==> src/rtl/unita_ricezione_rdy_ack_pkg.sv <==
// Shared definitions for the receive-side RDY/ACK unit: FSM state
// encodings, default geometry and statistics counter width.
// The optional statistics ports of the top level are enabled with the
// UNITA_RICEZIONE_STAT_EN macro.
package unita_ricezione_rdy_ack_pkg;

    // Two-state receive FSM, kept as plain constants for legacy tools.
    localparam logic [0:0] ATTESA = 1'b0;   // waiting for a pending message
    localparam logic [0:0] SCARTO = 1'b1;   // one cycle ignoring the stale rdy

    // Default message width and FIFO depth (depth must be a power of 2, >= 2).
    localparam int WIDTH_DEF = 32;
    localparam int DEPTH_DEF = 4;

    // Width of the optional statistics counters.
    localparam int STAT_W = 16;

    // Increment that sticks at all-ones instead of wrapping.
    function automatic logic [STAT_W-1:0] incr_saturato(input logic [STAT_W-1:0] v);
        return (v == {STAT_W{1'b1}}) ? v : v + STAT_W'(1);
    endfunction

endpackage

==> src/rtl/unita_ricezione_rdy_ack_coda.sv <==
// coda_messaggi: synchronous FIFO holding captured messages until the
// stack core accepts them. The head entry is kept in its own register so
// dato_out is a clean flop output that holds its last value when empty.
// A pop request on an empty queue and a push request on a full queue are
// both ignored.
module coda_messaggi
    import unita_ricezione_rdy_ack_pkg::*;
#(
    parameter int WIDTH = WIDTH_DEF,
    parameter int DEPTH = DEPTH_DEF
) (
    input  logic                     clock,
    input  logic                     reset_n,
    input  logic                     push_i,
    input  logic [WIDTH-1:0]         din_i,
    input  logic                     pop_i,
    output logic [WIDTH-1:0]         dout_o,
    output logic                     full_o,
    output logic                     empty_o,
    output logic [$clog2(DEPTH):0]   count_o
);

    localparam int AW = $clog2(DEPTH);
    localparam int CW = AW + 1;
    localparam logic [CW-1:0] DEPTH_C = CW'(DEPTH);
    localparam logic [CW-1:0] ONE_C   = CW'(1);

    logic [WIDTH-1:0] mem_q [DEPTH];
    logic [AW-1:0]    wr_ptr_q, wr_ptr_d;
    logic [AW-1:0]    rd_ptr_q, rd_ptr_d;
    logic [AW-1:0]    rd_succ;
    logic [CW-1:0]    count_q, count_d;
    logic [WIDTH-1:0] head_q, head_d;
    logic             push_ok, pop_ok;
    logic             full, empty;

    assign full  = (count_q == DEPTH_C);
    assign empty = (count_q == '0);

    // Next-state for pointers, occupancy and the registered head entry.
    always_comb begin
        push_ok  = push_i && !full;
        pop_ok   = pop_i && !empty;
        wr_ptr_d = wr_ptr_q;
        rd_ptr_d = rd_ptr_q;
        count_d  = count_q;
        rd_succ  = rd_ptr_q + AW'(1);
        head_d   = head_q;

        if (push_ok) begin
            wr_ptr_d = wr_ptr_q + AW'(1);
        end
        if (pop_ok) begin
            rd_ptr_d = rd_succ;
        end

        case ({push_ok, pop_ok})
            2'b10:   count_d = count_q + ONE_C;
            2'b01:   count_d = count_q - ONE_C;
            default: count_d = count_q;
        endcase

        // After a pop the new head is the next stored entry, or the entry
        // being written right now if the queue held only one message.
        // A push into an empty queue becomes the head directly.
        if (pop_ok) begin
            head_d = (count_q > ONE_C) ? mem_q[rd_succ] : din_i;
        end else if (empty) begin
            head_d = din_i;
        end
        // Nothing left to present: keep showing the last value.
        if (count_d == '0) begin
            head_d = head_q;
        end
    end

    // Storage array; no reset so it maps onto plain RAM/LUT memory.
    always_ff @(posedge clock) begin
        if (push_ok) begin
            mem_q[wr_ptr_q] <= din_i;
        end
    end

    // Control state; reset flushes the queue and clears the head.
    always_ff @(posedge clock) begin
        if (!reset_n) begin
            wr_ptr_q <= '0;
            rd_ptr_q <= '0;
            count_q  <= '0;
            head_q   <= '0;
        end else begin
            wr_ptr_q <= wr_ptr_d;
            rd_ptr_q <= rd_ptr_d;
            count_q  <= count_d;
            head_q   <= head_d;
        end
    end

    assign dout_o  = head_q;
    assign full_o  = full;
    assign empty_o = empty;
    assign count_o = count_q;

endmodule

==> src/rtl/unita_ricezione_rdy_ack.sv <==
// unita_ricezione_rdy_ack: receive side of a level-transition RDY/ACK
// channel. A pending message (rdy=1) is captured into a small FIFO, the
// detector is cleared with a one-cycle beta pulse and the sender is
// acknowledged by toggling ack_out. Buffered messages are offered to the
// stack core on a valid/ready interface.
// Optional statistics ports (n_ricevuti, n_stalli) are present only when
// UNITA_RICEZIONE_STAT_EN is defined.
module unita_ricezione_rdy_ack
    import unita_ricezione_rdy_ack_pkg::*;
#(
    parameter int WIDTH = WIDTH_DEF,
    parameter int DEPTH = DEPTH_DEF
) (
    input  logic                     clock,
    input  logic                     reset_n,
    input  logic                     rdy,
    input  logic [WIDTH-1:0]         msg_in,
    output logic                     beta_out,
    output logic                     ack_out,
    output logic [WIDTH-1:0]         dato_out,
    output logic                     valido_out,
    input  logic                     pronto_in,
    output logic [$clog2(DEPTH):0]   count_out
`ifdef UNITA_RICEZIONE_STAT_EN
    ,
    output logic [STAT_W-1:0]        n_ricevuti,
    output logic [STAT_W-1:0]        n_stalli
`endif
);

    logic [0:0] state_q, state_d;
    logic       beta_q, beta_d;
    logic       ack_q, ack_d;
    logic       push;
    logic       pop;
    logic       fifo_full;
    logic       fifo_empty;

    // Capture decision and FSM next state. The FIFO full flag comes from
    // the registered count, so a pop this cycle cannot make room for a
    // push in the same cycle.
    always_comb begin
        push    = 1'b0;
        state_d = state_q;
        case (state_q)
            ATTESA: begin
                push    = rdy && !fifo_full;
                state_d = push ? SCARTO : ATTESA;
            end
            SCARTO: begin
                // rdy is still high from the message just taken: the
                // detector clears one edge after seeing beta.
                state_d = ATTESA;
            end
            default: state_d = ATTESA;
        endcase
        beta_d = push;
        ack_d  = ack_q ^ push;
    end

    // FSM, beta pulse and ACK level registers.
    always_ff @(posedge clock) begin
        if (!reset_n) begin
            state_q <= ATTESA;
            beta_q  <= 1'b0;
            ack_q   <= 1'b0;
        end else begin
            state_q <= state_d;
            beta_q  <= beta_d;
            ack_q   <= ack_d;
        end
    end

    // The core only pops when there is something to take.
    assign pop = pronto_in && !fifo_empty;

    coda_messaggi #(
        .WIDTH (WIDTH),
        .DEPTH (DEPTH)
    ) u_coda (
        .clock   (clock),
        .reset_n (reset_n),
        .push_i  (push),
        .din_i   (msg_in),
        .pop_i   (pop),
        .dout_o  (dato_out),
        .full_o  (fifo_full),
        .empty_o (fifo_empty),
        .count_o (count_out)
    );

    assign beta_out   = beta_q;
    assign ack_out    = ack_q;
    assign valido_out = !fifo_empty;

`ifdef UNITA_RICEZIONE_STAT_EN
    logic [STAT_W-1:0] n_ricevuti_q, n_ricevuti_d;
    logic [STAT_W-1:0] n_stalli_q, n_stalli_d;
    logic              stallo;

    // Captures wrap; stall cycles (waiting in ATTESA with a message
    // pending but no room) saturate.
    always_comb begin
        stallo       = (state_q == ATTESA) && rdy && fifo_full;
        n_ricevuti_d = push ? n_ricevuti_q + STAT_W'(1) : n_ricevuti_q;
        n_stalli_d   = stallo ? incr_saturato(n_stalli_q) : n_stalli_q;
    end

    // Statistics registers.
    always_ff @(posedge clock) begin
        if (!reset_n) begin
            n_ricevuti_q <= '0;
            n_stalli_q   <= '0;
        end else begin
            n_ricevuti_q <= n_ricevuti_d;
            n_stalli_q   <= n_stalli_d;
        end
    end

    assign n_ricevuti = n_ricevuti_q;
    assign n_stalli   = n_stalli_q;
`endif

endmodule

==> config.mk <==
export PLATFORM = asap7
export DESIGN_NAME = unita_ricezione_rdy_ack
export DESIGN_NICKNAME = d
export VERILOG_FILES = /design/src/rtl/unita_ricezione_rdy_ack_pkg.sv /design/src/rtl/unita_ricezione_rdy_ack_coda.sv /design/src/rtl/unita_ricezione_rdy_ack.sv
export SDC_FILE = /design/constraint.sdc
export NUM_CORES = 1
export LEC_CHECK = 0
export BUFFER_PORTS_ARGS = -buffer_cell BUFx2_ASAP7_75t_R
export CORE_MARGIN = 1
export CORE_UTILIZATION = 54
export CORNER = BC
export DETAILED_ROUTE_END_ITERATION = 10
export PLACE_DENSITY = 0.8
export SYNTH_ARGS = -nofsm -noshare
export SYNTH_HDL_FRONTEND = slang
export SYNTH_SLANG_ARGS = --single-unit
==> constraint.sdc <==
# times in ps, capacitances in fF
create_clock -name clock -period 160 [get_ports clock]
set_input_delay 8 -clock clock [delete_from_list [all_inputs] [get_ports clock]]
set_output_delay 8 -clock clock [all_outputs]
set_load 0.5 [all_outputs]
==> asap7_excerpts/config.mk <==
# From asap7/config.mk (excerpt)
# A value set with ?= is a default, which the design's own settings replace.
export DONT_USE_CELLS          = *x1p*_ASAP7* *xp*_ASAP7*
export DONT_USE_CELLS          += SDF* ICG*
export IO_PLACER_H             ?= M4
export IO_PLACER_V             ?= M5
export MIN_ROUTING_LAYER       ?= M2
export MIN_CLK_ROUTING_LAYER   ?= M4
export MAX_ROUTING_LAYER       ?= M7
==> asap7_excerpts/tech.lef <==
# From asap7/lef/asap7_tech_1x_201209.lef (excerpt)
LAYER M1
  TYPE ROUTING ;
  DIRECTION VERTICAL ;
  PITCH 0.036 ;
  WIDTH 0.018 ;
END M1
LAYER M2
  TYPE ROUTING ;
  DIRECTION HORIZONTAL ;
  WIDTH 0.018 ;
  PITCH 0.045 0.036 ;
END M2
LAYER M3
  TYPE ROUTING ;
  DIRECTION VERTICAL ;
  PITCH 0.036 ;
  WIDTH 0.018 ;
END M3
LAYER M4
  TYPE ROUTING ;
  DIRECTION HORIZONTAL ;
  PITCH 0.048 ;
  WIDTH 0.024 ;
END M4
LAYER M5
  TYPE ROUTING ;
  DIRECTION VERTICAL ;
  PITCH 0.048 ;
  WIDTH 0.024 ;
END M5
LAYER M6
  TYPE ROUTING ;
  DIRECTION HORIZONTAL ;
  PITCH 0.064 ;
  WIDTH 0.032 ;
END M6
LAYER M7
  TYPE ROUTING ;
  DIRECTION VERTICAL ;
  PITCH 0.064 ;
  WIDTH 0.032 ;
  TYPE ROUTING ;
  DIRECTION VERTICAL ;
END M7
# From asap7/lef/asap7sc7p5t_28_R_1x_220121a.lef (excerpt)
SITE asap7sc7p5t
  CLASS CORE ;
  SIZE 0.054 BY 0.270 ;
END asap7sc7p5t
==> asap7_excerpts/setRC.tcl <==
# From asap7/setRC.tcl (excerpt)
# kohm/um and fF/um, for estimates until the routed wires are extracted.
set_layer_rc -layer M2 -resistance 4.62311E-02 -capacitance 1.84542E-01
set_layer_rc -layer M3 -resistance 3.63251E-02 -capacitance 1.53955E-01
set_layer_rc -layer M4 -resistance 2.03083E-02 -capacitance 1.89434E-01
set_layer_rc -layer M5 -resistance 1.93005E-02 -capacitance 1.71593E-01
set_layer_rc -layer M6 -resistance 1.18619E-02 -capacitance 1.76146E-01
set_layer_rc -layer M7 -resistance 1.25311E-02 -capacitance 1.47030E-01
set_wire_rc -signal -resistance 3.23151E-02 -capacitance 1.73323E-01
set_wire_rc -clock -resistance 5.13971E-02 -capacitance 1.44549E-01
==> asap7_excerpts/cells.lib <==
/* Excerpt of the cell library that the flow read, with its values unchanged. Cells: for some kinds
   of gate, the type with the most total area after synthesis of the first run. It also covers part
   of the worst setup path after synthesis of the first run. Delay tables are given for some arcs of
   that path. Of an arc's conditions, only those that set its delay on the path are kept. All files
   have the units and conditions of the first. Everything else is left out. */
/* asap7/lib/NLDM/asap7sc7p5t_AO_RVT_FF_nldm_211120.lib.gz */
library (asap7sc7p5t_AO_RVT_FF_nldm_211120) {
  delay_model : table_lookup;
  capacitive_load_unit (1,ff);
  leakage_power_unit : "1pW";
  time_unit : "1ps";
  voltage_unit : "1V";
  nom_temperature : 0;
  nom_voltage : 0.77;
  operating_conditions (PVT_0P77V_0C) {
    process : 1;
    temperature : 0;
    voltage : 0.77;
  }
  lu_table_template (delay_template_7x7_x1) {
    variable_1 : input_net_transition;
    variable_2 : total_output_net_capacitance;
  }
  cell (AO21x1_ASAP7_75t_R) {
    area : 0.08748;
    leakage_power () {
      value : 82.0151;
    }
    pin (Y) {
      direction : output;
      function : "(A1 * A2) + (B)";
      timing () {
        related_pin : "A2";
        timing_sense : positive_unate;
        timing_type : combinational;
        cell_rise (delay_template_7x7_x1) {
          index_1 ("5, 10, 20, 40, 80, 160, 320");
          index_2 ("0.72, 1.44, 2.88, 5.76, 11.52, 23.04, 46.08");
          values ( \
            "12.3905, 14.6609, 18.7278, 26.4243, 41.5564, 71.7318, 132", \
            "13.773, 16.0403, 20.1113, 27.8128, 42.9539, 73.1253, 133.401", \
            "15.9433, 18.2661, 22.3658, 30.0145, 45.1426, 75.31, 135.583", \
            "18.6427, 20.9522, 25.113, 32.9493, 48.1292, 78.3025, 138.572", \
            "22.2918, 24.644, 28.7704, 36.5386, 51.8416, 82.3442, 142.557", \
            "26.7957, 29.3292, 33.5759, 41.3537, 56.4963, 86.8103, 147.537", \
            "31.6977, 34.6586, 39.2014, 47.1008, 62.3716, 92.7601, 153.257" \
          );
        }
      }
    }
    pin (A1) {
      direction : input;
      capacitance : 0.620008;
      rise_capacitance : 0.620008;
      fall_capacitance : 0.611597;
    }
    pin (A2) {
      direction : input;
      capacitance : 0.634173;
      rise_capacitance : 0.634173;
      fall_capacitance : 0.634001;
    }
    pin (B) {
      direction : input;
      capacitance : 0.634463;
      rise_capacitance : 0.626818;
      fall_capacitance : 0.634463;
    }
  }
}
/* asap7/lib/NLDM/asap7sc7p5t_INVBUF_RVT_FF_nldm_220122.lib.gz */
library (asap7sc7p5t_INVBUF_RVT_FF_nldm_211120) {
  lu_table_template (delay_template_7x7_x1) {
    variable_1 : input_net_transition;
    variable_2 : total_output_net_capacitance;
  }
  cell (BUFx3_ASAP7_75t_R) {
    area : 0.08748;
    pin (Y) {
      direction : output;
      function : "A";
      timing () {
        related_pin : "A";
        timing_sense : positive_unate;
        timing_type : combinational;
        cell_rise (delay_template_7x7_x1) {
          index_1 ("5, 10, 20, 40, 80, 160, 320");
          index_2 ("1.44, 2.88, 5.76, 11.52, 23.04, 46.08, 92.16");
          values ( \
            "11.5991, 13.2707, 16.1685, 21.4832, 31.7658, 52.1587, 92.8633", \
            "13.1278, 14.7776, 17.6644, 22.9715, 33.2555, 53.6453, 94.3518", \
            "15.8255, 17.495, 20.3944, 25.6585, 35.9459, 56.3511, 97.0527", \
            "19.397, 21.1285, 24.0605, 29.4169, 39.6587, 60.0748, 100.767", \
            "24.01, 25.8579, 28.8689, 34.2457, 44.549, 64.9698, 105.804", \
            "29.7434, 31.8028, 35.0564, 40.4207, 50.6544, 71.1613, 111.883", \
            "36.184, 38.5544, 42.1955, 48.0169, 58.3653, 78.6883, 119.356" \
          );
        }
      }
    }
    pin (A) {
      direction : input;
      capacitance : 0.693513;
      rise_capacitance : 0.693366;
      fall_capacitance : 0.693513;
    }
  }
  cell (INVx1_ASAP7_75t_R) {
    area : 0.04374;
    leakage_power () {
      value : 32.6162;
    }
    pin (Y) {
      direction : output;
      function : "!A";
    }
    pin (A) {
      direction : input;
      capacitance : 0.683716;
      rise_capacitance : 0.683678;
      fall_capacitance : 0.683716;
    }
  }
}
/* asap7/lib/NLDM/asap7sc7p5t_OA_RVT_FF_nldm_211120.lib.gz */
library (asap7sc7p5t_OA_RVT_FF_nldm_211120) {
  lu_table_template (delay_template_7x7_x1) {
    variable_1 : input_net_transition;
    variable_2 : total_output_net_capacitance;
  }
  cell (OA21x2_ASAP7_75t_R) {
    area : 0.10206;
    pin (Y) {
      direction : output;
      function : "(A1 * B) + (A2 * B)";
      timing () {
        related_pin : "B";
        timing_sense : positive_unate;
        timing_type : combinational;
        when : "(A1 * !A2)";
        cell_rise (delay_template_7x7_x1) {
          index_1 ("5, 10, 20, 40, 80, 160, 320");
          index_2 ("1.44, 2.88, 5.76, 11.52, 23.04, 46.08, 92.16");
          values ( \
            "16.2206, 18.7715, 23.1502, 31.1067, 46.4611, 76.8978, 137.659", \
            "17.1387, 19.688, 24.067, 32.0298, 47.3849, 77.8255, 138.587", \
            "18.9316, 21.4773, 25.8598, 33.8223, 49.1643, 79.6105, 140.368", \
            "21.713, 24.3251, 28.7729, 36.8195, 52.1936, 82.6403, 143.418", \
            "25.7161, 28.3808, 32.8934, 40.9589, 56.4464, 86.9932, 147.727", \
            "31.0501, 33.8855, 38.5195, 46.6284, 62.1785, 92.6434, 153.608", \
            "37.5161, 40.666, 45.6937, 54.1401, 69.7116, 100.244, 161.192" \
          );
        }
      }
    }
    pin (A1) {
      direction : input;
      capacitance : 0.618357;
      rise_capacitance : 0.61012;
      fall_capacitance : 0.618357;
    }
    pin (A2) {
      direction : input;
      capacitance : 0.64849;
      rise_capacitance : 0.64849;
      fall_capacitance : 0.648421;
    }
    pin (B) {
      direction : input;
      capacitance : 0.636321;
      rise_capacitance : 0.636321;
      fall_capacitance : 0.629252;
    }
  }
}
/* asap7/lib/NLDM/asap7sc7p5t_SIMPLE_RVT_FF_nldm_211120.lib.gz */
library (asap7sc7p5t_SIMPLE_RVT_FF_nldm_250407) {
  cell (AND3x1_ASAP7_75t_R) {
    area : 0.08748;
    cell_leakage_power : 64.4823;
    leakage_power () {
      value : 64.4823;
    }
    pin (Y) {
      direction : output;
      function : "(A * B * C)";
    }
    pin (A) {
      direction : input;
      capacitance : 0.653322;
      rise_capacitance : 0.652422;
      fall_capacitance : 0.653322;
    }
    pin (B) {
      direction : input;
      capacitance : 0.612447;
      rise_capacitance : 0.612447;
      fall_capacitance : 0.601276;
    }
    pin (C) {
      direction : input;
      capacitance : 0.645417;
      rise_capacitance : 0.645417;
      fall_capacitance : 0.633478;
    }
  }
}
/* asap7/lib/NLDM/asap7sc7p5t_SEQ_RVT_FF_nldm_220123.lib */
library (asap7sc7p5t_SEQ_RVT_FF_nldm_220123) {
  cell (DFFHQNx1_ASAP7_75t_R) {
    area : 0.2916;
    leakage_power () {
      value : 150.698;
    }
    pin (QN) {
      direction : output;
      function : "IQN";
    }
    pin (CLK) {
      direction : input;
      capacitance : 0.52201;
      rise_capacitance : 0.517449;
      fall_capacitance : 0.52201;
    }
    pin (D) {
      direction : input;
      capacitance : 0.62135;
      rise_capacitance : 0.62135;
      fall_capacitance : 0.619256;
    }
    ff (IQN,IQNN) {
      clocked_on : "CLK";
      next_state : "!D";
    }
  }
}
== Cells and area after synthesis of the first run, for the excerpt's cell types ==
{| class="wikitable"
|+ Cells by type
! library cell !! number !! total area (um2)
|-
| DFFHQNx1 || 169 || 49.280
|-
| AND3x1 || 133 || 11.635
|-
| AO21x1 || 115 || 10.060
|-
| INVx1 || 172 || 7.523
|-
| OA21x2 || 36 || 3.674
|-
| BUFx3 || 17 || 1.487
|-
| other types (21) || 294 || 30.385
|-
| all cells || 936 || 114.045
|}

== Slew, load and delay along the worst setup path after synthesis of the first run ==
OpenSTA, ideal clock, no wires.

* Kind: flip-flop to flip-flop
* Launch clock arrival: 0.0 ps

{| class="wikitable"
|+ Arc by arc
! library cell !! pins !! edge in and out !! input transition (ps) !! load (fF) !! arc delay (ps)
|-
| DFFHQNx1 || CLK -> QN || rise -> fall || 0.0 || 1.33 || 33.7
|-
| BUFx6f || A -> Y || fall -> fall || 16.7 || 6.18 || 17.2
|-
| NAND2x2 || A -> Y || fall -> rise || 8.9 || 2.22 || 10.1
|-
| OA211x2 || A2 -> Y || rise -> rise || 12.2 || 3.43 || 24.5
|-
| BUFx3 || A -> Y || rise -> rise || 16.4 || 6.69 || 20.3
|-
| BUFx3 || A -> Y || rise -> rise || 16.6 || 6.41 || 20.1
|-
| AO21x1 || A2 -> Y || rise -> rise || 16.1 || 0.64 || 14.8
|-
| OA21x2 || B -> Y || rise -> rise || 7.6 || 0.62 || 15.3
|}

* Arrival: 155.9 ps
* Data required time: 144.9 ps
* Path slack: -11.0 ps

==> out/metrics.yaml, run 1 <==
grt:
  grt_max_degree: 43
  grt_pass1_vias: 8682
  globalRouteOverflowTotal: 0
  gr-usage-all-layers_pct: 12.7
  grt_first_pass_wirelength_um: 4480
sta:
  min_period_over_period_pct: 115
  slew_violations: 0
  holdWs_ps: 7.36
  fmax_ghz: 5.46
  period_minus_slack_ps: 183
  finalSetupViolations: 172
  slew_headroom_pct: 59.0
  final.setup.worst_slack_ps: -23.2
  fin_skew_ps: 4.68
  max_slew.worst_pin.slew_ps: 131
  grt_setup_unrepaired: "yes"
  hold_violations: 0
route:
  vias: 9735
  vias_per_cell: 7.67
  wl_per_cell_um: 2.31
  dr.pass1.iters: 5
  ant_nets: 0
  dr.first_iter.drc_count: 279
  drcViolationCount: 0
  wl_um: 2940
pwr:
  p_per_area_nw_per_um2: 37700
  pwr-share-seq_pct: 45.3
  switching_share_pct: 26.7
  leakagePower_nw: 95.7
  p_int_w: 0.00394
  ir_drop_v: 0.0130
  pwr-share-clk_pct: 30.9
  switchingPower_w: 0.00143
  combPwrFrac_pct: 23.8
  total_power_w: 0.00537
worst_setup_path:
  r2r_start: "u_coda.count_o[1]"
  crit_end: "u_coda.mem_q[3][23]"
  slowest_delay_ps: 47
  crit_path_frequent_cell: "BUFx6f"
  crit_path_max_fanout: 10
  worst_setup_path_start_kind: "register"
  crit_slowest_cell: "DFFHQNx2"
  cp.required_ps: 219
  reg2reg_slack_ps: -23
  crit_cells: 7
  reg2regPathDepth: 7
  cp_data_arrival_time_ps: 242
  worstPathCellList: "BUFx6f, NAND2x2, BUFx3, OAI21x1, BUFx6f, OR4x1, OA21x2"
  worst-path-buf-inv: 3
  crit_start: "u_coda.count_o[1]"
  worstSetupEndpointType: "register"
  worstSetupPathType: "register to register"
  crit_family: "buffers and inverters"
  r2r-end: "u_coda.mem_q[3][23]"
placed_design:
  place_area_sq_um: 123
  hpwl_um: 1660
  io_buffers: 73
  dp_worst_setup_slack_ps: -24.6
  gp_congestion: 0.574
clock_tree:
  tritoncts: "built"
  clkSinkCount: 169
  insertion_delay_ps: 64
  clk_pin_slew_ps: 13
  cts_made_buffers: 17
  htree_levels: 4
  clock-root-buffer: "BUFx4"
  ctsLongestPathBuffers: 2
die:
  die_w_um: 16.5
  die_height_um: 16.5
  start_util_pct: 55.1
  ioPinCount: 74
  core_area_sq_um: 207
  fp-row-count: 53
  dieArea_sq_um: 273
synth:
  syn-cell-area_sq_um: 114
  yosys.area.top_type: "DFFHQNx1"
  synth_nets: 972
  syn_inst: 936
  synth_cell_type_count: 27
  synth_area_leaders: "DFFHQNx1 43%, AND3x1 10%, AO21x1 8.8%"
  syn_avg_cell_area_sq_um: 0.122
  ys.warnings.count: 1
  synth-xor-area-share_pct: 0.422
  synth_comb_area_leader: "compound AO/OA/AOI/OAI gates"
  synth_top_area_share_pct: 43.2
  synth_simple_gate_area_share_pct: 20.5
  synth_seq_cells: 169
  yosysSeqAreaShare_pct: 43.2
  synth-compound-area-share_pct: 22.9
  synth-adder-area-share_pct: 0
finish:
  drive_above_1_share_pct: 37.0
  fin_area_sq_um: 143
  antenna_cells: 0
  syn2layout_area_growth_pct: 25.0
  layout_common_cells: "170 x BUFx2, 167 x INVx1, 164 x DFFHQNx1"
  fill_cells: 938
  nNetsFinal: 1188
  mostFrequentLayoutCell: "BUFx2"
worst_hold_path:
  holdCritPathClass: "primary input to register"
flow_run:
  drv_cap: 0
status:
  outcome: "complete, but fails checks"
  violations: "setup timing"
-- area by class of cell --
type	count	area (sq um)	area share (%)
clock inverter	5	0.452	0.317
clock buffer	26	5.69	3.99
multi-input combinational	517	51.4	36.1
tap	106	3.09	2.17
inverter	173	7.73	5.42
sequential	169	49.4	34.6
timing repair buffer	274	24.8	17.4
-- power by group through the flow --
| stage | clock (W) | sequential [W] | combinational, W |
|---|---|---|---|
| after detailed placement | 0 | 0.00248 | 0.00111 |
| after floorplan | 0 | 0.00246 | 0.000953 |
| after global placement | 0 | 0.00248 | 0.00110 |
| final | 0.00166 | 0.00243 | 0.00128 |
| after CTS | 0.00165 | 0.00243 | 0.00125 |
| after global routing | 0.00170 | 0.00245 | 0.00133 |
-- per-layer routing --
metal | wire [um] | global-route usage [%]
M2 | 962 | 29.2
M3 | 1450 | 26.3
M4 | 440 | 3.01
M5 | 85 | 3.14
M6 | 0 | 0
M7 | 0 | 0
-- tightest hold or removal path, stage by stage --
cell,delay [ps]
BUFx2,10
BUFx2,11
BUFx2,14
OR4x1,14
OA21x2,13
-- kinds of logic (layout without fill, tap and decap cells) --
family                    Yosys count  in the layout
AOI/OAI and AO/OA                 253            255
xor gates and xnor gates            3              3
buffers and inverters             257            478
DFF                               169            169
and+or+nand+nor                   254            259
-- state kept, by name (all words and copies together), names as in the netlist --
name and cells:
u_coda.mem_q 128, u_coda.dout_o 32, u_coda.count_o 3, u_coda.rd_ptr_q 2, u_coda.wr_ptr_q 2, ack_out 1
state_q 1
-- repair_timing --
action	4_1_cts	5_1_grt
gates resized for setup	70	10
cloned	14	2
pin swaps	88	21
setup endpoints to repair	169	171
hold buffers	99	0
setup buffers	22	6
endpoints found under the hold margin	162	0
-- stage by stage --
stage / util (%) / cells / setup TNS (ps)
after global routing: 68.8 / 1270 / -3429
after CTS: 68.4 / 1263 / -1817
final: 68.8 / 1270 / -3144
after detailed placement: 59.3 / 1098 / -2387
after floorplan: - / 936 / -447
after global placement: 59.3 / 1098 / -2034
-- worst min-delay path by stage --
stage	slack, ps	cells after the start	startpoint	end
finish	7	5	msg_in[8]	u_coda.mem_q[3][8]
floorplan	14	1	msg_in[26]	u_coda.mem_q[0][26]
CTS	4	4	pronto_in	u_coda.rd_ptr_q[0]
global placement	30	2	msg_in[26]	u_coda.mem_q[0][26]
detailed placement	31	2	msg_in[26]	u_coda.mem_q[0][26]
global route	6	5	msg_in[8]	u_coda.mem_q[3][8]
-- cells in the mapped netlist --
cell	n
INVx1	172
DFFHQNx1	169
AND3x1	133
AO21x1	115
BUFx2	58
OR4x1	52
OA211x2	47
OA21x2	36
AO32x1	32
NAND2x1	30
BUFx3	17
OAI22x1	17
OR3x1	14
BUFx6f	8
AND2x2	6
OR2x2	6
NOR2x1	5
NAND2x2	4
AND2x4	3
AOI21x1	3
OAI21x1	2
XNOR2x2	2
AND3x2	1
BUFx12f	1
INVx2	1
OA22x2	1
XOR2x2	1
Note: power is estimated with default switching activity, not from simulation.
==> run 2: changes to the inputs <==
PLACE_DENSITY = 0.74   (was 0.8)
==> run 2 against run 1 <==
Effect of this change:
- the run still ends with setup timing unresolved
- worst hold slack lost 5.3 ps
- core utilization shrank 1.1 points
- routed wire length shrank 3.5%
- critical path type unchanged
- count of clock-buffer cells in the layout is the same
- first-iteration DRC count shrank 0.72%
- non-clock buffer count shrank 11
- design area shrank 1.6%
- sequential power is essentially flat
- clock power shrank 5%
- clock skew grew 0.071 ps
==> out/metrics.yaml, run 2 (same netlist as run 1, synthesis figures left out) <==
clock_tree:
  clkSinkCount: 169  # unchanged
  clk_pin_slew_ps: 14  # was 13 ps
  cts_made_buffers: 17  # unchanged
  tritoncts: "built"  # unchanged
  insertion_delay_ps: 64  # about the same
  ctsLongestPathBuffers: 2  # unchanged
  clock-root-buffer: "BUFx4"  # unchanged
  htree_levels: 4  # unchanged
route:
  vias_per_cell: 7.51  # was 7.67
  wl_um: 2830  # was 2940 um
  drcViolationCount: 0  # unchanged
  vias: 9429  # was 9735
  wl_per_cell_um: 2.26  # was 2.31 um
  ant_nets: 0  # unchanged
  dr.first_iter.drc_count: 277  # was 279
  dr.pass1.iters: 4  # was 5
finish:
  drive_above_1_share_pct: 36.1  # was 37.0%
  layout_common_cells: "169 x BUFx2, 168 x INVx1, 164 x DFFHQNx1"  # was 170 x BUFx2, 167 x INVx1, 164 x DFFHQNx1
  largest_register_ffs: 128  # unchanged
  regMostFlops: "u_coda.mem_q"  # unchanged
  layout.cells.non_filler: 1255  # was 1270
  fill_cells: 1077  # was 938
  antenna_cells: 0  # unchanged
  nNetsFinal: 1172  # was 1188
  final_util_pct: 67.7  # was 68.8%
  mostFrequentLayoutCell: "BUFx2"  # unchanged
  fin_area_sq_um: 140  # was 143 sq um
  syn2layout_area_growth_pct: 22.9  # was 25.0%
die:
  core_area_sq_um: 207  # unchanged
  ioPinCount: 74  # unchanged
  dieArea_sq_um: 273  # unchanged
  die_w_um: 16.5  # unchanged
  start_util_pct: 55.1  # unchanged
  fp-row-count: 53  # unchanged
  die_height_um: 16.5  # unchanged
worst_setup_path:
  crit_slowest_cell: "DFFHQNx2"  # unchanged
  worst_setup_path_start_kind: "register"  # unchanged
  crit_family: "compound AO/OA/AOI/OAI gates"  # was buffers and inverters
  cp_data_arrival_time_ps: 236  # was 242 ps
  cp.required_ps: 215  # was 219 ps
  worstSetupEndpointType: "register"  # unchanged
  worst-path-buf-inv: 2  # was 3
  worstSetupPathType: "register to register"  # unchanged
  slowest_delay_ps: 47  # about the same
  crit_path_frequent_cell: "BUFx6f"  # unchanged
  worstPathCellList: "BUFx6f, NAND2x2, OA211x2, NAND2x1, BUFx6f, AO21x1"  # was BUFx6f, NAND2x2, BUFx3, OAI21x1, BUFx6f, OR4x1, OA21x2
  crit_path_max_fanout: 22  # was 10
grt:
  globalRouteOverflowTotal: 0  # unchanged
  grt_first_pass_wirelength_um: 4330  # was 4480 um
  grt_util_m2_pct: 29.7  # was 29.2%
  grtUsagem4_pct: 2.91  # was 3.01%
  grt_max_degree: 37  # was 43
  grt-busiest-layer: "M2"  # unchanged
  gr-usage-all-layers_pct: 12.3  # was 12.7%
  grt_pass1_vias: 8562  # was 8682
  grtUsagem3_pct: 24.6  # was 26.3%
sta:
  slew_violations: 0  # unchanged
  holdWs_ps: 2.03  # was 7.36 ps
  fin_skew_ps: 4.75  # was 4.68 ps
  grt_setup_unrepaired: "yes"  # unchanged
  final.setup.worst_slack_ps: -21.4  # was -23.2 ps
  period_minus_slack_ps: 181  # was 183 ps
  min_period_over_period_pct: 113  # was 115%
  fmax_ghz: 5.51  # was 5.46 GHz
  max_slew.worst_pin.slew_ps: 104  # was 131 ps
  finalSetupViolations: 171  # was 172
  finalSetupTns_ps: -2789  # was -3144 ps
  slew_headroom_pct: 67.5  # was 59.0%
  hold_violations: 0  # unchanged
placed_design:
  io_buffers: 73  # unchanged
  place_area_sq_um: 123  # about the same
  gp_congestion: 0.571  # was 0.574
  hpwl_um: 1670  # was 1660 um
  dp_cells: 1096  # was 1098
status:
  violations: "setup timing"  # unchanged
  outcome: "complete, but fails checks"  # unchanged
flow_run:
  drv_cap: 0  # unchanged
worst_hold_path:
  holdCritPathClass: "primary input to register"  # unchanged
pwr:
  p_per_area_nw_per_um2: 37400  # was 37700 nW/um^2
  ir_drop_v: 0.0104  # was 0.0130 V
  leakagePower_nw: 92.3  # was 95.7 nW
-- run 2: cell count changes in the layout (fill, tap and decap cells not counted), sizes merged --
cell     change
OA22         -2
OA211        +1
AND2         -4
BUF         -11
CKINVDC      +1
-- run 2: worst reg2reg max path: cells and delay by family, from the launching register on --
kind | cells | stage delay (ps)
AOI/OAI and AO/OA | 2 | 57
buffers and inverters | 2 | 39
DFF | 1 | 47
and+or+nand+nor | 2 | 29
-- run 2: cell type report --
type	instances	area, sq um	area share, %
clock inverters	6	0.714	0.510
inverters	173	7.70	5.49
well taps	106	3.09	2.21
repair buffers	263	23.4	16.7
clock buffers	26	5.25	3.74
flip-flops and latches	169	49.4	35.2
multi-input cells	512	50.6	36.1
-- run 2: repair_timing --
item | 4_1_cts | 5_1_grt
pin swaps | 24 | 19
gates cloned | 8 | 2
hold buffers | 99 | 0
endpoints found under the hold margin | 163 | 0
setup buffers | 15 | 4
setup endpoints to repair | 170 | 171
gates resized for setup | 50 | 12
-- run 2: worst paths after layout --
kind	endpoint	depth (start not counted)	slack, ps	from
max	u_coda.mem_q[2][11]	6	-21	u_coda.count_o[1]
min	u_coda.mem_q[0][26]	5	2	msg_in[26]
max reg2reg	u_coda.mem_q[2][11]	6	-21	u_coda.count_o[1]
min reg2reg	u_coda.dout_o[22]	2	44	u_coda.dout_o[22]
-- run 2: power by group --
group          internal, W  switching [W]  leakage, nW  total, W
sequential         0.00224       0.000189         27.1   0.00243
clock             0.000930       0.000637         5.34   0.00157
combinational     0.000662       0.000584         59.9   0.00125
-- run 2: stage by stage --
stage                     power (W)  worst slack [ps]
after floorplan             0.00341             -9.18
after global placement      0.00358             -23.8
after detailed placement    0.00359             -25.2
after CTS                   0.00521             -15.6
after global routing        0.00536             -22.5
final                       0.00524             -21.4
-- run 2: layer usage --
layer	routed length (um)	vias to the layer above	part of all wire, %
M7	1	-	0.035
M6	0	2	0
M5	52	2	1.8
M4	408	66	14
M3	1370	768	48
M2	1010	4991	35
M1	-	3600	-
==> run 3: changes to the inputs <==
SYNTH_HIERARCHICAL = 1   (was default)
SYNTH_MINIMUM_KEEP_SIZE = 0   (was default)
==> run 3 against run 2 <==
Effect of this change:
- the run still ends with setup timing unresolved
- fmax decreased by 14%
- via count shrank 2.2%
- sequential cell count is the same
- area after synthesis up 1.6%
- critical path depth increased by 3
- core utilization grew 0.94 points
- register-to-register slack got worse by 30 ps
- critical endpoint is now u_coda/mem_q[1][27]
==> out/metrics.yaml, run 3 <==
clock_tree:
  insertion_delay_ps: 62  # was 64 ps
  htree_levels: 4  # unchanged
  cts_made_buffers: 17  # unchanged
  clkSinkCount: 169  # unchanged
  tritoncts: "built"  # unchanged
  clock-root-buffer: "BUFx4"  # unchanged
  clk_pin_slew_ps: 13  # was 14 ps
  ctsLongestPathBuffers: 2  # unchanged
pwr:
  leakagePower_nw: 97.3  # was 92.3 nW
  p_per_area_nw_per_um2: 37200  # was 37400 nW/um^2
  ir_drop_v: 0.0103  # was 0.0104 V
  total_power_w: 0.00533  # was 0.00524 W
worst_setup_path:
  crit_slowest_cell: "DFFHQNx2"  # unchanged
  worstSetupPathType: "register to register"  # unchanged
  slowest_delay_ps: 46  # was 47 ps
  worst_setup_path_start_kind: "register"  # unchanged
  worst-path-buf-inv: 3  # was 2
  crit_path_max_fanout: 20  # was 22
  crit_family: "simple AND/OR/NAND/NOR gates"  # was compound AO/OA/AOI/OAI gates
  worstPathCellList: "NAND2x2, NOR2x1, INVx2, AND3x4, OA211x2, BUFx6f, NAND2x2, BUFx6f, AO21x1"  # was BUFx6f, NAND2x2, OA211x2, NAND2x1, BUFx6f, AO21x1
  cp.required_ps: 212  # was 215 ps
  worstSetupEndpointType: "register"  # unchanged
  cp_data_arrival_time_ps: 264  # was 236 ps
sta:
  finalSetupTns_ps: -7779  # was -2789 ps
  slew_headroom_pct: 78.7  # was 67.5%
  slew_violations: 0  # unchanged
  final.setup.worst_slack_ps: -51.6  # was -21.4 ps
  grt_setup_unrepaired: "yes"  # unchanged
  max_slew.worst_pin.slew_ps: 68.1  # was 104 ps
  min_period_over_period_pct: 132  # was 113%
  holdWs_ps: 3.69  # was 2.03 ps
  hold_violations: 0  # unchanged
  fin_skew_ps: 3.92  # was 4.75 ps
  finalSetupViolations: 170  # was 171
  period_minus_slack_ps: 212  # was 181 ps
  fmax_ghz: 4.73  # was 5.51 GHz
synth:
  ys.flop_type: "DFFHQNx1"  # unchanged
  yosysMostFrequentCell: "INVx1"  # unchanged
  yosys.area.top_type: "DFFHQNx1"  # unchanged
  yosysSeqAreaShare_pct: 42.5  # was 43.2%
  synth_seq_cells: 169  # unchanged
  async_reset_ff_share_pct: 0  # unchanged
  synth_nets: 1012  # was 972
  syn_inst: 976  # was 936
  syn_avg_cell_area_sq_um: 0.119  # was 0.122 sq um
  syn-cell-area_sq_um: 116  # was 114 sq um
  synth_cell_type_count: 28  # was 27
  synth_top_area_share_pct: 42.5  # was 43.2%
  synth_area_leaders: "DFFHQNx1 43%, AO21x1 12%, AND3x1 10%"  # was DFFHQNx1 43%, AND3x1 10%, AO21x1 8.8%
  ys.warnings.count: 33  # was 1
  yosys-top-cells-count: "171 x INVx1, 169 x DFFHQNx1, 158 x AO21x1, 132 x AND3x1, 88 x OA21x2"  # was 172 x INVx1, 169 x DFFHQNx1, 133 x AND3x1, 115 x AO21x1, 58 x BUFx2
placed_design:
  gp_congestion: 0.550  # was 0.571
  hpwl_um: 1630  # was 1670 um
  io_buffers: 73  # unchanged
  dp_worst_setup_slack_ps: -54.1  # was -25.2 ps
  dp_cells: 1145  # was 1096
finish:
  syn2layout_area_growth_pct: 23.5  # was 22.9%
  fill_cells: 1092  # was 1077
  antenna_cells: 0  # unchanged
  layout.cells.non_filler: 1300  # was 1255
  nNetsFinal: 1218  # was 1172
  drive_above_1_share_pct: 40.8  # was 36.1%
  layout_common_cells: "174 x BUFx2, 167 x DFFHQNx1, 166 x INVx1"  # was 169 x BUFx2, 168 x INVx1, 164 x DFFHQNx1
  mostFrequentLayoutCell: "BUFx2"  # unchanged
  largest_register_ffs: 128  # unchanged
  regMostFlops: "u_coda/mem_q"  # was u_coda.mem_q
grt:
  globalRouteOverflowTotal: 0  # unchanged
  grt_pass1_vias: 8349  # was 8562
  grt_max_degree: 54  # was 37
  grt_first_pass_wirelength_um: 4110  # was 4330 um
  gr-usage-all-layers_pct: 11.3  # was 12.3%
route:
  wl_um: 2640  # was 2830 um
  ant_nets: 0  # unchanged
  dr.pass1.iters: 4  # unchanged
  vias_per_cell: 7.10  # was 7.51
  vias: 9225  # was 9429
  drcViolationCount: 0  # unchanged
  wl_per_cell_um: 2.03  # was 2.26 um
  dr.first_iter.drc_count: 198  # was 277
die:
  dieArea_sq_um: 277  # was 273 sq um
  fp-row-count: 53  # unchanged
  die_height_um: 16.7  # was 16.5 um
  ioPinCount: 74  # unchanged
  die_w_um: 16.7  # was 16.5 um
  core_area_sq_um: 209  # was 207 sq um
  start_util_pct: 55.5  # was 55.1%
status:
  violations: "setup timing"  # unchanged
  outcome: "complete, but fails checks"  # unchanged
flow_run:
  drv_cap: 0  # unchanged
worst_hold_path:
  holdCritPathClass: "primary input to register"  # unchanged
==> run 3: cell count changes after synthesis, moves of 7 or more <==
| cell | delta |
|---|---|
| NAND2x1 | +40 |
| AO21x1 | +43 |
| AO32x1 | -27 |
| OAI22x1 | -16 |
| OA21x2 | +52 |
| BUFx2 | +7 |
| OR4x1 | -51 |
| OA211x2 | +23 |
| OR3x1 | -8 |
==> run 3: repair_timing <==
| action | CTS | global route |
|---|---|---|
| pin swaps | 9 | 17 |
| cloned | 5 | 2 |
| hold buffers | 102 | 0 |
| resized for setup | 31 | 13 |
| setup buffers | 10 | 5 |
| endpoints found under the hold margin | 165 | 0 |
| setup endpoints to repair | 170 | 171 |
==> run 3: cell families (layout without fill, tap and decap cells) <==
kind of cell    after synthesis  in the layout  synth area share [%]
compound gates              327            327                  28.1
xor+xnor                      2              2                 0.277
buf+inv                     254            472                  12.0
flops                       169            169                  42.5
simple gates                224            224                  17.1
==> run 3: final cells by class <==
| type | count | area, sq um | share of cell area [%] |
|---|---|---|---|
| sequential | 169 | 49.3 | 34.4 |
| tap | 106 | 3.09 | 2.16 |
| timing repair buffer | 268 | 24.3 | 16.9 |
| clock buffer | 24 | 4.97 | 3.47 |
| multi-input combinational | 553 | 53.2 | 37.1 |
| clock inverter | 7 | 0.612 | 0.428 |
| inverter | 173 | 7.76 | 5.42 |
==> run 3: worst paths after layout <==
kind | start | endpoint | slack, ps | cells past startpoint
setup / recovery | u_coda/count_o[0] | u_coda/mem_q[1][27] | -52 | 9
hold / removal | msg_in[30] | u_coda/mem_q[0][30] | 4 | 5
setup reg to reg | u_coda/count_o[0] | u_coda/mem_q[1][27] | -52 | 9
hold reg to reg | u_coda/mem_q[2][13] | u_coda/mem_q[2][13] | 44 | 2
==> run 3: layer usage <==
| metal | GRT usage, % | vias up | wire (um) |
|---|---|---|---|
| M1 | - | 3653 | - |
| M2 | 27.1 | 4904 | 1020 |
| M3 | 23.1 | 601 | 1280 |
| M4 | 2.27 | 67 | 265 |
| M5 | 2.60 | 0 | 61 |
| M6 | 0 | 0 | 0 |
| M7 | 0 | - | 0 |
==> run 3: worst reg2reg max path, stage delays in order (launching register included) <==
cell      delay [ps]
DFFHQNx2          46
NAND2x2            9
NOR2x1            12
INVx2              8
AND3x4            20
OA211x2           30
BUFx6f            18
NAND2x2           16
BUFx6f            20
AO21x1            23
==> run 3: stage by stage <==
step | utilization [%] | area [sq um]
5_1_grt | 68.6 | 143
2_1_floorplan | - | 117
3_5_place_dp | 60.7 | 127
6_report | 68.6 | 143
3_3_place_gp | 60.7 | 127
4_1_cts | 68.2 | 142
==> run 3: power by group <==
part | internal, W | leakage [nW] | total (W) | switching, W
clock network | 0.000896 | 5.21 | 0.00153 | 0.000634
registers | 0.00224 | 27.1 | 0.00242 | 0.000179
logic | 0.000762 | 65.0 | 0.00138 | 0.000615
